## config.mk

```make
export PLATFORM = asap7
export DESIGN_NAME = if_fetch_unit_flat
export DESIGN_NICKNAME = d
export VERILOG_FILES = /design/src/rtl/if_fetch_unit_if.sv /design/src/rtl/if_fetch_unit.sv /design/src/flat_wrapper.sv
export SDC_FILE = /design/constraint.sdc
export NUM_CORES = 1
export LEC_CHECK = 0
export BUFFER_PORTS_ARGS = -buffer_cell BUFx2_ASAP7_75t_R
export CAP_MARGIN = 5
export CORE_MARGIN = 0.5
export CORE_UTILIZATION = 40
export CORNER = WC
export CTS_BUF_LIST = BUFx8_ASAP7_75t_R
export CTS_CLUSTER_SIZE = 40
export DETAILED_ROUTE_END_ITERATION = 8
export PLACE_DENSITY = 0.63
export SYNTH_ARGS = -nofsm -noshare
export SYNTH_HDL_FRONTEND = slang
export SYNTH_SLANG_ARGS = --single-unit
```

## constraint.sdc

```tcl
# times in ps, capacitances in fF
create_clock -name clk -period 489 [get_ports clk]
set_clock_uncertainty 10 [all_clocks]
set_input_delay 24.45 -clock clk [delete_from_list [all_inputs] [get_ports clk]]
set_output_delay 24.45 -clock clk [all_outputs]
set_load 0.5 [all_outputs]
```

## src/rtl/if_fetch_unit_if.sv

```systemverilog
// Instruction-memory request/response bundle between the fetch unit (master) and imem (slave).
interface if_fetch_unit_if;
  logic        imem_req;
  logic [31:0] imem_addr;
  logic        imem_ack;
  logic [31:0] imem_rdata;

  modport master (
    output imem_req,
    output imem_addr,
    input  imem_ack,
    input  imem_rdata
  );

  modport slave (
    input  imem_req,
    input  imem_addr,
    output imem_ack,
    output imem_rdata
  );
endinterface

```

## src/rtl/if_fetch_unit.sv

```systemverilog
// Instruction fetch stage: owns the fetch PC, one outstanding imem request, prefetch FIFO to IF/ID.
// Optional FETCH_PERF_CNT_EN adds perf_fetched/perf_bubbles saturating counters.
module if_fetch_unit #(
  parameter logic [31:0] RESET_PC   = 32'h0000_0000,
  parameter int          FIFO_DEPTH = 2,
  parameter logic [31:0] NOP_INSTR  = 32'h0000_0013
) (
  input  logic                  clk,
  input  logic                  rst,
  input  logic                  stall,
  input  logic                  redirect_valid,
  input  logic [31:0]           redirect_pc,
  if_fetch_unit_if.master       bus,
  output logic [31:0]           pc_out,
  output logic [31:0]           instr_out,
  output logic                  valid_out,
  output logic                  flush_out
`ifdef FETCH_PERF_CNT_EN
  ,
  output logic [31:0]           perf_fetched,
  output logic [31:0]           perf_bubbles
`endif
);

  localparam int PTR_W = $clog2(FIFO_DEPTH);
  localparam int CNT_W = PTR_W + 1;

  typedef enum logic {FETCH, DISCARD} state_t;

  state_t             state, state_next;
  logic [31:0]        fetch_pc;
  logic [31:0]        discard_addr;
  logic [31:0]        fifo_pc    [FIFO_DEPTH];
  logic [31:0]        fifo_instr [FIFO_DEPTH];
  logic [PTR_W-1:0]   rd_ptr, wr_ptr;
  logic [CNT_W-1:0]   count;
  logic               push, pop;

  always_ff @(posedge clk or negedge rst) begin
    if (!rst) state <= FETCH;
    else      state <= state_next;
  end

  // A request held in FETCH never loses its slot: count cannot grow until that request is acked.
  always_comb begin
    state_next     = state;
    bus.imem_req   = 1'b0;
    bus.imem_addr  = fetch_pc;
    push           = 1'b0;
    case (state)
      FETCH: begin
        bus.imem_req = rst && (count < CNT_W'(FIFO_DEPTH));
        push         = bus.imem_req && bus.imem_ack && !redirect_valid;
        if (redirect_valid && bus.imem_req && !bus.imem_ack) state_next = DISCARD;
      end
      DISCARD: begin
        bus.imem_req  = rst;
        bus.imem_addr = discard_addr;
        if (bus.imem_ack) state_next = FETCH;
      end
      default: state_next = FETCH;
    endcase
  end

  assign valid_out = (count != '0);
  assign pop       = valid_out && !stall && !redirect_valid;
  assign flush_out = redirect_valid && rst;
  assign pc_out    = valid_out ? fifo_pc[rd_ptr]    : 32'h0;
  assign instr_out = valid_out ? fifo_instr[rd_ptr] : NOP_INSTR;

  always_ff @(posedge clk or negedge rst) begin
    if (!rst) begin
      fetch_pc     <= RESET_PC;
      discard_addr <= RESET_PC;
      rd_ptr       <= '0;
      wr_ptr       <= '0;
      count        <= '0;
    end else if (redirect_valid) begin
      fetch_pc <= {redirect_pc[31:2], 2'b00};
      rd_ptr   <= '0;
      wr_ptr   <= '0;
      count    <= '0;
      if (state == FETCH) discard_addr <= bus.imem_addr;
    end else begin
      if (push) begin
        fetch_pc <= fetch_pc + 32'd4;
        wr_ptr   <= wr_ptr + PTR_W'(1);
      end
      if (pop) rd_ptr <= rd_ptr + PTR_W'(1);
      case ({push, pop})
        2'b10:   count <= count + CNT_W'(1);
        2'b01:   count <= count - CNT_W'(1);
        default: count <= count;
      endcase
    end
  end

  always_ff @(posedge clk) begin
    if (push) begin
      fifo_pc[wr_ptr]    <= bus.imem_addr;
      fifo_instr[wr_ptr] <= bus.imem_rdata;
    end
  end

`ifdef FETCH_PERF_CNT_EN
  always_ff @(posedge clk or negedge rst) begin
    if (!rst) begin
      perf_fetched <= '0;
      perf_bubbles <= '0;
    end else begin
      if (push && perf_fetched != 32'hFFFF_FFFF) perf_fetched <= perf_fetched + 32'd1;
      if (!valid_out && !stall && perf_bubbles != 32'hFFFF_FFFF) perf_bubbles <= perf_bubbles + 32'd1;
    end
  end
`endif

endmodule

```

## src/flat_wrapper.sv

```systemverilog
// flat-port wrapper written by rule: the top's interface ports become plain ports
module if_fetch_unit_flat 
#(
  parameter logic [31:0] RESET_PC   = 32'h0000_0000,
  parameter int          FIFO_DEPTH = 2,
  parameter logic [31:0] NOP_INSTR  = 32'h0000_0013
)
  (clk, rst, stall, redirect_valid, redirect_pc, pc_out, instr_out, valid_out, flush_out, bus_imem_req, bus_imem_addr, bus_imem_ack, bus_imem_rdata);
  if_fetch_unit_if bus_i ();
  input  logic clk;
  input  logic rst;
  input  logic stall;
  input  logic redirect_valid;
  input  logic [31:0] redirect_pc;
  output logic [31:0] pc_out;
  output logic [31:0] instr_out;
  output logic valid_out;
  output logic flush_out;
  output wire logic [$bits(bus_i.imem_req)-1:0] bus_imem_req;
  output wire logic [$bits(bus_i.imem_addr)-1:0] bus_imem_addr;
  input wire logic [$bits(bus_i.imem_ack)-1:0] bus_imem_ack;
  input wire logic [$bits(bus_i.imem_rdata)-1:0] bus_imem_rdata;
  assign bus_imem_req = bus_i.imem_req;
  assign bus_imem_addr = bus_i.imem_addr;
  assign bus_i.imem_ack = bus_imem_ack;
  assign bus_i.imem_rdata = bus_imem_rdata;
  if_fetch_unit #(.RESET_PC(RESET_PC), .FIFO_DEPTH(FIFO_DEPTH), .NOP_INSTR(NOP_INSTR)) u_core (.clk(clk), .rst(rst), .stall(stall), .redirect_valid(redirect_valid), .redirect_pc(redirect_pc), .bus(bus_i), .pc_out(pc_out), .instr_out(instr_out), .valid_out(valid_out), .flush_out(flush_out));
endmodule
```

==> results of run 1 <==
[cells in the final DEF (no fill, tap or decap), types with 22 or more instances in the layout]
cell	instances
BUFx2_ASAP7_75t_R	373
AND3x1_ASAP7_75t_R	32
DFFHQNx1_ASAP7_75t_R	128
DFFASRHQNx1_ASAP7_75t_R	67
TIEHIx1_ASAP7_75t_R	67
INVx1_ASAP7_75t_R	80
AOI21x1_ASAP7_75t_R	49
OA21x2_ASAP7_75t_R	22
NOR2x1_ASAP7_75t_R	137
OA211x2_ASAP7_75t_R	64
NAND2x1_ASAP7_75t_R	91
AO21x1_ASAP7_75t_R	149
AND2x2_ASAP7_75t_R	40
[per-stage QoR]
step / hold WS, ps / instances
after floorplan: -13.80 / 1158
after global placement: 15.02 / 1381
after detailed placement: 14.83 / 1381
after CTS: 0.9752 / 1580
after global routing: 0.2304 / 1585
final: 5.931 / 1585
[timing repair]
item / CTS / global route
hold endpoints to repair: 166 / 3
gates resized for setup: 4 / 10
endpoints found under the setup margin: 60 / 67
hold buffers: 166 / 3
setup buffers: 1 / 2
gates cloned: 0 / 0
pin swaps: 0 / 3
[logic make-up after synthesis]
group	count (synthesis)
and+or+nand+nor	350
AOI/OAI and AO/OA	305
buffers and inverters	228
DFF	195
xor gates and xnor gates	13
other	1
[per-layer routing]
metal / vias up / share of wire [%] / GRT usage, % / wire (um)
M7: - / 0 / 0 / 0
M6: 0 / 0 / 0 / 0
M5: 0 / 2.1 / 1.956 / 61
M4: 91 / 8.2 / 1.993 / 234
M3: 481 / 47 / 17.43 / 1340
M2: 5486 / 43 / 22.49 / 1234
M1: 4170 / - / - / -
[flip-flops by register name, summed over array words and instances, names as in the netlist]
name and count:
u_core.count 2, u_core.discard_addr 32, u_core.fetch_pc 30, u_core.fifo_instr 64, u_core.fifo_pc 64, u_core.rd_ptr 1
u_core.state 1, u_core.wr_ptr 1
[path summary, 6_finish.rpt]
check	endpoint	depth (start not counted)
setup / recovery	u_core.fetch_pc[11]	7
hold / removal	u_core.fifo_instr[0][17]	4
setup reg to reg	u_core.fetch_pc[11]	7
hold reg to reg	u_core.fifo_pc[1][0]	1
max in group asynchronous	u_core.discard_addr[6]	5
min in group asynchronous	u_core.discard_addr[19]	5
[worst min-delay path: stages]
cell and delay, ps:
BUFx2_ASAP7_75t_R 23, BUFx2_ASAP7_75t_R 27, BUFx2_ASAP7_75t_R 28, AO21x1_ASAP7_75t_R 30
[power groups by stage]
stage          Clock [mW]  Combinational [mW]  Sequential [mW]
4_1_cts             0.248               0.319            0.582
6_report            0.243               0.318            0.582
3_5_place_dp            0               0.295            0.593
5_1_grt             0.259               0.340            0.588
3_3_place_gp            0               0.293            0.593
2_1_floorplan           0               0.248            0.591
[cell type report]
cell class,instances,area share (%)
timing repair buffer,405,17.91
inverter,80,2.034
tie,67,1.675
clock buffer,17,1.700
clock inverter,15,1.225
sequential,195,35.86
multi-input combinational,668,37.29
tap,138,2.301
==> flow_summary.yaml, run 1 <==
drt:
  detailroute.via_count: 10230
  drc: 0
  avgRoutedWirePerCell_um: 1.811
  final_antenna_net_count: 0
  post_drt_via_cell_ratio: 6.453
  drtIter0Drc: 190
  routed_wirelength_um: 2870
  firstDrtPassIters: 4
logic_synthesis:
  post_synth_and_or_nand_nor_area_fraction_pct: 22.09
  yosys_register_bits: 195
  synth_cell_type_count: 36
  synth.yosys.seq_area_share_pct: 44.03
  post-synth-top-area-fraction_pct: 26.20
  most_used_standard_cell_by_instance_count_after_synthesis: "AO21x1_ASAP7_75t_R"
  dominant_combinational_cell_family_by_area_after_synthesis: "compound AO/OA/AOI/OAI gates"
  ys.warnings.count: 1
  synth.largest_area_cell: "DFFHQNx1_ASAP7_75t_R"
  post_synth.cell_area_avg_um2: 0.1305
  yosys.area_share.xor_xnor_pct: 1.464
  synthTopCellsByArea: "DFFHQNx1_ASAP7_75t_R 26%, DFFASRHQNx1_ASAP7_75t_R 18%, AO21x1_ASAP7_75t_R 9.1%"
  synth-adder-area-share_pct: 0
  netlist_instances: 1092
  synthArstFlopShare_pct: 34.36
  ys.flop_type: "DFFHQNx1_ASAP7_75t_R"
  compound_gate_fraction_of_synth_area_pct: 22.23
  synth_commonest_cells: "149 x AO21x1_ASAP7_75t_R, 144 x BUFx2_ASAP7_75t_R, 137 x NOR2x1_ASAP7_75t_R"
  syn-cell-area_um2: 142.5
cts:
  worstSkewPairLatency_ps: 95
  tritoncts: "built"
  clk_transition_reported_paths_ps: 29
  numClockSinks: 195
  cts_htree_levels: 4
  max-clock-path-buffers: 2
  cts_inserted_buffers: 17
  root_buffer: "BUFx8_ASAP7_75t_R"
critical_path:
  crit-reg2reg-launch: "u_core.state"
  cp_cell_sequence: "INVx4 > OR4x2 > BUFx6f > OR4x1 > XNOR2x2 > OAI21x1 > BUFx2"
  worstSetupEndpointType: "register"
  cp-start-kind: "register"
  critPathLaunch: "u_core.state"
  critical_path.top_delay_family: "simple AND/OR/NAND/NOR gates"
  worstSetupPathType: "reg -> reg"
  cp_data_required_time_ps: 542
  timing.critical_path.slowest_stage_cell: "DFFASRHQNx1_ASAP7_75t_R"
  setup.reg_to_reg.worst_slack_ps: 6
  path_buf_inv: 3
  crit_path_max_fanout: 15
  critical_path.max_stage_delay_ps: 118
  critPathArrivalTime_ps: 537
final_layout:
  antenna_cells_inserted: 0
  design_area_um2: 174.9
  utilization_of_the_core_after_routing_pct: 49.96
  multiInputGateArea_um2: 65.23
  drive_above_1_share_pct: 40.84
  areaGrowthSynthToFinish_pct: 22.78
  seqCellArea_um2: 62.72
  fill_cell_count: 1799
  final_nets: 1503
pwr:
  design_power_total_mw: 1.144
  clock_power_share_pct: 21.3
  pwr_density_cell_mw_per_mm2: 6538
  pwr-share-comb_pct: 27.8
  relative_contribution_of_sequential_cells_to_total_power_pct: 50.9
  ir_drop_worst_case_vdd_v: 0.002204
  net-switching-power_mw: 0.3419
  power_report.internal_total_mw: 0.7998
  switch_share_pct: 29.89
  leakagePower_nw: 1919
timing:
  timing.setup.tns_ps: 0
  worst_slew_slack_as_a_fraction_of_its_limit_pct: 46.90
  timing.final.ws_setup_ps: 5.986
  hold_violations: 0
  unrepaired_setup_endpoints_after_global_routing: "yes"
  finalSetupViolations: 0
  period_needed_ps: 483.0
  maxClockFrequency_ghz: 2.070
  tightestPinTransition_ps: 169.9
  final_worst_path_cycle_share_pct: 98.78
  final_count_of_pins_violating_max_slew: 0
placement:
  post-place-ws_ps: 19.02
  dpl.hpwl_um: 1945
  port_buffers: 165
  placement.cell_area_um2: 157.0
  place_congestion: 0.5321
die:
  floorplan.initialDensity_pct: 40.69
  floorplan.die.width_um: 19.87
  core.rowCount: 69
  standard_cell_core_area_um2: 350.1
  floorplan.die.height_um: 19.87
  io_pins: 168
  die_area_um2: 394.9
global_routing:
  pin_count_of_the_biggest_net_entering_global_routing: 68
  vias_in_the_first_global_route: 9470
  grt_pass1_wl_um: 4556
  grt_util_all_layers_pct: 8.967
  globalRouteOverflowTotal: 0
outcome:
  status: "finished, final reports clean"
hold_path:
  min-delay-start: "bus_imem_rdata[17]"
  hold_path.class: "in -> reg"
run:
  timing.max_cap.violations: 0
(Power assumes the default switching activity.)
==> run 2: changes to the inputs <==
--- a/config.mk
+++ b/config.mk
@@ -13,7 +13,7 @@
 export CTS_BUF_LIST = BUFx8_ASAP7_75t_R
 export CTS_CLUSTER_SIZE = 40
 export DETAILED_ROUTE_END_ITERATION = 8
-export PLACE_DENSITY = 0.63
+export PLACE_DENSITY = 0.6
 export SYNTH_ARGS = -nofsm -noshare
 export SYNTH_HDL_FRONTEND = slang
 export SYNTH_SLANG_ARGS = --single-unit
==> flow_summary.yaml, run 2 (synthesized netlist as in run 1, its figures left out) <==
outcome:
  status: "finished, final reports clean"
drt:
  firstDrtPassIters: 4
  post_drt_via_cell_ratio: 6.445
  final_antenna_net_count: 0
  drtIter0Drc: 185
  routed_wirelength_um: 2898
  drc: 0
  m2_length_um: 1254
  detailroute.via_count: 10230
  routed_wire_length_on_m3_um: 1349
  avgRoutedWirePerCell_um: 1.826
  dr_wl_m4_um: 234
critical_path:
  cp_data_required_time_ps: 543
  register_to_register_path_depth: 5
  worstSetupEndpointType: "register"
  crit_path_max_fanout: 5
  crit-reg2reg-launch: "u_core.fetch_pc[9]"
  worstSetupPathType: "reg -> reg"
  setup.reg_to_reg.worst_slack_ps: 10
  critPathLaunch: "u_core.fetch_pc[9]"
  worst_r2r_endpoint: "u_core.fetch_pc[26]"
  critPathArrivalTime_ps: 534
  cp-start-kind: "register"
die:
  floorplan.die.width_um: 19.87
  io_pins: 168
  floorplan.die.height_um: 19.87
  floorplan.initialDensity_pct: 40.69
  die_area_um2: 394.9
  standard_cell_core_area_um2: 350.1
  core.rowCount: 69
final_layout:
  final_nets: 1505
  largestRegisters: "u_core.fifo_instr: 64 flops, u_core.fifo_pc: 64 flops, u_core.discard_addr: 32 flops"
  fill_cell_count: 1850
  design_area_um2: 174.2
  drive_above_1_share_pct: 40.86
  layout.cells.most_common: "BUFx2_ASAP7_75t_R"
  areaGrowthSynthToFinish_pct: 22.26
  instances_no_fill: 1587
  antenna_cells_inserted: 0
  most-common-layout-cells: "375 x BUFx2_ASAP7_75t_R, 149 x AO21x1_ASAP7_75t_R, 137 x NOR2x1_ASAP7_75t_R, 128 x DFFHQNx1_ASAP7_75t_R, 91 x NAND2x1_ASAP7_75t_R"
run:
  timing.max_cap.violations: 0
cts:
  worstSkewPairLatency_ps: 96
  root_buffer: "BUFx8_ASAP7_75t_R"
  cts_htree_levels: 4
  cts_inserted_buffers: 17
  numClockSinks: 195
  tritoncts: "built"
  max-clock-path-buffers: 2
  clk_transition_reported_paths_ps: 29
timing:
  final_count_of_pins_violating_max_slew: 0
  final_worst_path_cycle_share_pct: 97.97
  timing.setup.tns_ps: 0
  maxClockFrequency_ghz: 2.087
  finalSetupViolations: 0
  period_needed_ps: 479.1
  tightestPinTransition_ps: 210.5
  unrepaired_setup_endpoints_after_global_routing: "no"
  timing.final.ws_setup_ps: 9.947
  worst_slew_slack_as_a_fraction_of_its_limit_pct: 34.22
  hold_violations: 0
placement:
  post-place-ws_ps: 2.347
  placed_cells_incl_taps: 1377
  dpl.hpwl_um: 1965
  port_buffers: 165
  place_congestion: 0.5440
  placement.cell_area_um2: 156.6
global_routing:
  global_route.usage.m4_pct: 2.154
  grtUsagem2_pct: 23.10
  grt_pass1_wl_um: 4614
  gr-usage-m3_pct: 17.63
  pin_count_of_the_biggest_net_entering_global_routing: 73
  grt-busiest-layer: "M2"
  vias_in_the_first_global_route: 9365
  grt_util_all_layers_pct: 9.156
  globalRouteOverflowTotal: 0
pwr:
  pwr_density_cell_mw_per_mm2: 6572
  design_power_total_mw: 1.145
  ir_drop_worst_case_vdd_v: 0.002180
  leakagePower_nw: 1923
hold_path:
  holdPathStages: 4
  hold_path.class: "in -> reg"
  min-delay-start: "stall"
  hold_path_end: "u_core.rd_ptr"
[run 2: changes by cell type in the layout (fill, tap and decap cells not counted)]
cell and delta:
BUFx8_ASAP7_75t_R +1, BUFx12_ASAP7_75t_R -1, INVx5_ASAP7_75t_R +3, BUFx5_ASAP7_75t_R -2
INVx3_ASAP7_75t_R -1, CKINVDCx5p33_ASAP7_75t_R -4, BUFx4f_ASAP7_75t_R +1, BUFx10_ASAP7_75t_R +1
INVx4_ASAP7_75t_R +2, INVx1_ASAP7_75t_R +1, BUFx2_ASAP7_75t_R +2, BUFx3_ASAP7_75t_R +1
INVx6_ASAP7_75t_R -1, INVx2_ASAP7_75t_R -1
[run 2: how the worst max path moves through the flow]
stage | end | slack (ps)
floorplan | u_core.fetch_pc[28] | 1
global placement | u_core.fetch_pc[26] | 9
detailed placement | u_core.fetch_pc[26] | 2
CTS | bus_imem_addr[2] | 5
global route | u_core.fetch_pc[26] | 0.8
finish | u_core.fetch_pc[26] | 10
[run 2: routing by layer]
layer,share of wire [%],vias up
M1,-,4174
M2,43,5516
M3,47,452
M4,8.1,87
M5,2.0,0
M6,0,0
M7,0,-
[run 2: cell type report]
| type | instances | area (um^2) | area share (%) |
|---|---|---|---|
| Multi-Input combinational cell | 668 | 65.23 | 37.45 |
| Sequential cell | 195 | 62.72 | 36.01 |
| Timing Repair Buffer | 407 | 31.42 | 18.04 |
| Tie cell | 67 | 2.931 | 1.683 |
| Tap cell | 138 | 4.024 | 2.310 |
| Inverter | 80 | 3.558 | 2.043 |
| Clock buffer | 18 | 3.149 | 1.808 |
| Clock inverter | 14 | 1.137 | 0.6529 |
[run 2: through the flow]
step	utilization, %	hold WS (ps)
6_report	49.75	4.529
5_1_grt	49.75	0.3827
4_1_cts	49.62	0.03479
3_5_place_dp	44.73	47.12
3_3_place_gp	44.73	47.05
2_1_floorplan	-	-13.80
[run 2: critical path: stages, from the launching register on]
cell                     delay [ps]
DFFASRHQNx1_ASAP7_75t_R         102
OR5x1_ASAP7_75t_R                96
OR3x1_ASAP7_75t_R                70
OR5x1_ASAP7_75t_R                87
XOR2x2_ASAP7_75t_R               57
AO21x1_ASAP7_75t_R               27
[run 2: where the power goes]
group | internal, mW | total (mW) | switching, mW
Combinational | 0.187 | 0.321 | 0.132
Sequential | 0.510 | 0.582 | 0.0717
Clock | 0.108 | 0.242 | 0.134
Total | 0.804 | 1.14 | 0.338
[run 2: timing repair]
item                                    CTS  global route
hold endpoints to repair                175             1
hold buffers                            171             1
cloned                                    0             0
gates resized for setup                   3            11
setup buffers                             4             2
endpoints found under the setup margin   83            52
pin swaps                                 0             1
==> run 3: changes to the inputs <==
--- a/config.mk
+++ b/config.mk
@@ -13,7 +13,7 @@
 export CTS_BUF_LIST = BUFx8_ASAP7_75t_R
 export CTS_CLUSTER_SIZE = 40
 export DETAILED_ROUTE_END_ITERATION = 8
-export PLACE_DENSITY = 0.6
+export PLACE_DENSITY = 0.67
 export SYNTH_ARGS = -nofsm -noshare
 export SYNTH_HDL_FRONTEND = slang
 export SYNTH_SLANG_ARGS = --single-unit
==> flow_summary.yaml, run 3 (synthesized netlist as in run 1, its figures left out) <==
critical_path:
  critical_path.max_stage_delay_ps: 107
  worstSetupEndpointType: "register"
  critPathArrivalTime_ps: 538
  worstSetupPathType: "reg -> reg"
  path_buf_inv: 1
  cp_data_required_time_ps: 544
  critical_path.top_delay_family: "simple AND/OR/NAND/NOR gates"
  timing.critical_path.slowest_stage_cell: "DFFASRHQNx1_ASAP7_75t_R"
  cp_cell_sequence: "OR5x1 > OR4x2 > OR4x1 > AO32x1 > OAI21x1 > BUFx2"
  crit_path_max_fanout: 4
  cp-start-kind: "register"
drt:
  final_antenna_net_count: 0
  firstDrtPassIters: 4
  drtIter0Drc: 321
  avgRoutedWirePerCell_um: 1.815
  routed_wirelength_um: 2863
  drc: 0
  detailroute.via_count: 10290
  post_drt_via_cell_ratio: 6.522
global_routing:
  vias_in_the_first_global_route: 9231
  pin_count_of_the_biggest_net_entering_global_routing: 68
  grt_pass1_wl_um: 4514
  grt_util_all_layers_pct: 8.883
  globalRouteOverflowTotal: 0
run:
  timing.max_cap.violations: 0
die:
  standard_cell_core_area_um2: 350.1
  core.rowCount: 69
  floorplan.die.height_um: 19.87
  floorplan.initialDensity_pct: 40.69
  io_pins: 168
  die_area_um2: 394.9
  floorplan.die.width_um: 19.87
final_layout:
  layout.cells.most_common: "BUFx2_ASAP7_75t_R"
  utilization_of_the_core_after_routing_pct: 49.46
  antenna_cells_inserted: 0
  fill_cell_count: 1754
  multiInputGateArea_um2: 65.23
  areaGrowthSynthToFinish_pct: 21.54
  most-common-layout-cells: "362 x BUFx2_ASAP7_75t_R, 149 x AO21x1_ASAP7_75t_R, 137 x NOR2x1_ASAP7_75t_R, 128 x DFFHQNx1_ASAP7_75t_R, 91 x NAND2x1_ASAP7_75t_R"
  final_nets: 1496
  drive_above_1_share_pct: 40.44
  largestRegisters: "u_core.fifo_instr: 64 flops, u_core.fifo_pc: 64 flops, u_core.discard_addr: 32 flops"
  seqCellArea_um2: 62.72
timing:
  finalSetupViolations: 0
  tightestPinTransition_ps: 199.2
  worst_slew_slack_as_a_fraction_of_its_limit_pct: 37.74
  timing.final.ws_setup_ps: 5.131
  timing.setup.tns_ps: 0
  hold_violations: 0
  final_count_of_pins_violating_max_slew: 0
  period_needed_ps: 483.9
  maxClockFrequency_ghz: 2.067
  final_worst_path_cycle_share_pct: 98.95
cts:
  worstSkewPairLatency_ps: 94
  max-clock-path-buffers: 2
  tritoncts: "built"
  numClockSinks: 195
  clk_transition_reported_paths_ps: 30
  cts_htree_levels: 4
  cts_inserted_buffers: 17
  root_buffer: "BUFx8_ASAP7_75t_R"
pwr:
  leakagePower_nw: 1896
  pwr_density_cell_mw_per_mm2: 6533
  ir_drop_worst_case_vdd_v: 0.002098
placement:
  place_congestion: 0.5356
  port_buffers: 165
  post-place-ws_ps: 18.39
  dpl.hpwl_um: 1956
outcome:
  status: "finished, final reports clean"
hold_path:
  hold_path.class: "in -> reg"
-- run 3: cell types whose count changed in the layout (fill, tap and decap cells not counted) --
cell	previous run	this run
AND3x1_ASAP7_75t_R	32	31
AND3x2_ASAP7_75t_R	0	1
AND4x1_ASAP7_75t_R	2	3
AND4x2_ASAP7_75t_R	1	0
BUFx10_ASAP7_75t_R	1	0
BUFx2_ASAP7_75t_R	375	362
BUFx3_ASAP7_75t_R	9	14
BUFx5_ASAP7_75t_R	3	6
BUFx6f_ASAP7_75t_R	16	13
INVx2_ASAP7_75t_R	1	4
INVx3_ASAP7_75t_R	1	2
INVx4_ASAP7_75t_R	7	5
INVx5_ASAP7_75t_R	4	0
INVx6_ASAP7_75t_R	0	1
-- run 3: worst paths after layout --
path | slack (ps) | end | from | cells past startpoint
setup reg to reg | 5 | u_core.fetch_pc[24] | u_core.fetch_pc[17] | 6
max in group asynchronous | 356 | u_core.fetch_pc[4] | rst | 5
setup / recovery | 5 | u_core.fetch_pc[24] | u_core.fetch_pc[17] | 6
hold / removal | 6 | u_core.state | bus_imem_ack | 5
min in group asynchronous | 17 | u_core.state | rst | 5
hold reg to reg | 71 | u_core.fifo_pc[1][1] | u_core.fifo_pc[1][1] | 1
-- run 3: repair_timing --
action / in CTS / in global routing
resized for setup: 6 / 7
setup buffers: 0 / 7
hold buffers: 154 / 5
endpoints found under the setup margin: 34 / 107
pin swaps: 0 / 2
hold endpoints to repair: 106 / 5
-- run 3: routing by layer --
metal	GRT usage, %	vias to the layer above	routed length [um]
M1	-	4155	-
M3	16.94	508	1333
M4	2.084	78	257
M2	22.66	5544	1217
M7	0	-	0
M6	0	0	0
M5	1.852	0	55
-- run 3: metrics by stage --
step,std cells,power (mW),cell area (um^2),hold WS (ps)
after floorplan,1158,0.8386,145.3,-13.80
after global placement,1380,0.8857,156.8,13.57
after detailed placement,1380,0.8893,156.8,15.04
after CTS,1565,1.135,172.1,0.3915
after global routing,1577,1.173,173.2,0.02433
final,1577,1.131,173.2,5.586
-- run 3: area by class of cell --
cell class,count,area share [%]
multi-input cells,668,37.67
inverters,80,2.055
repair buffers,398,17.68
flip-flops and latches,195,36.22
clock inverters,13,0.5305
clock buffers,18,1.819
well taps,138,2.324
tie cells,67,1.692
-- run 3: report_power, final --
part	leakage, nW	switching [mW]	internal, mW	total [mW]
clock network	72.5	0.128	0.105	0.234
logic	1260	0.131	0.183	0.315
registers	561	0.0721	0.510	0.583
total	1900	0.332	0.798	1.13
-- run 3: tightest hold or removal path: cells and delay by family --
kind / cells / cell delay, ps
buf+inv: 4 / 86
compound gates: 1 / 25
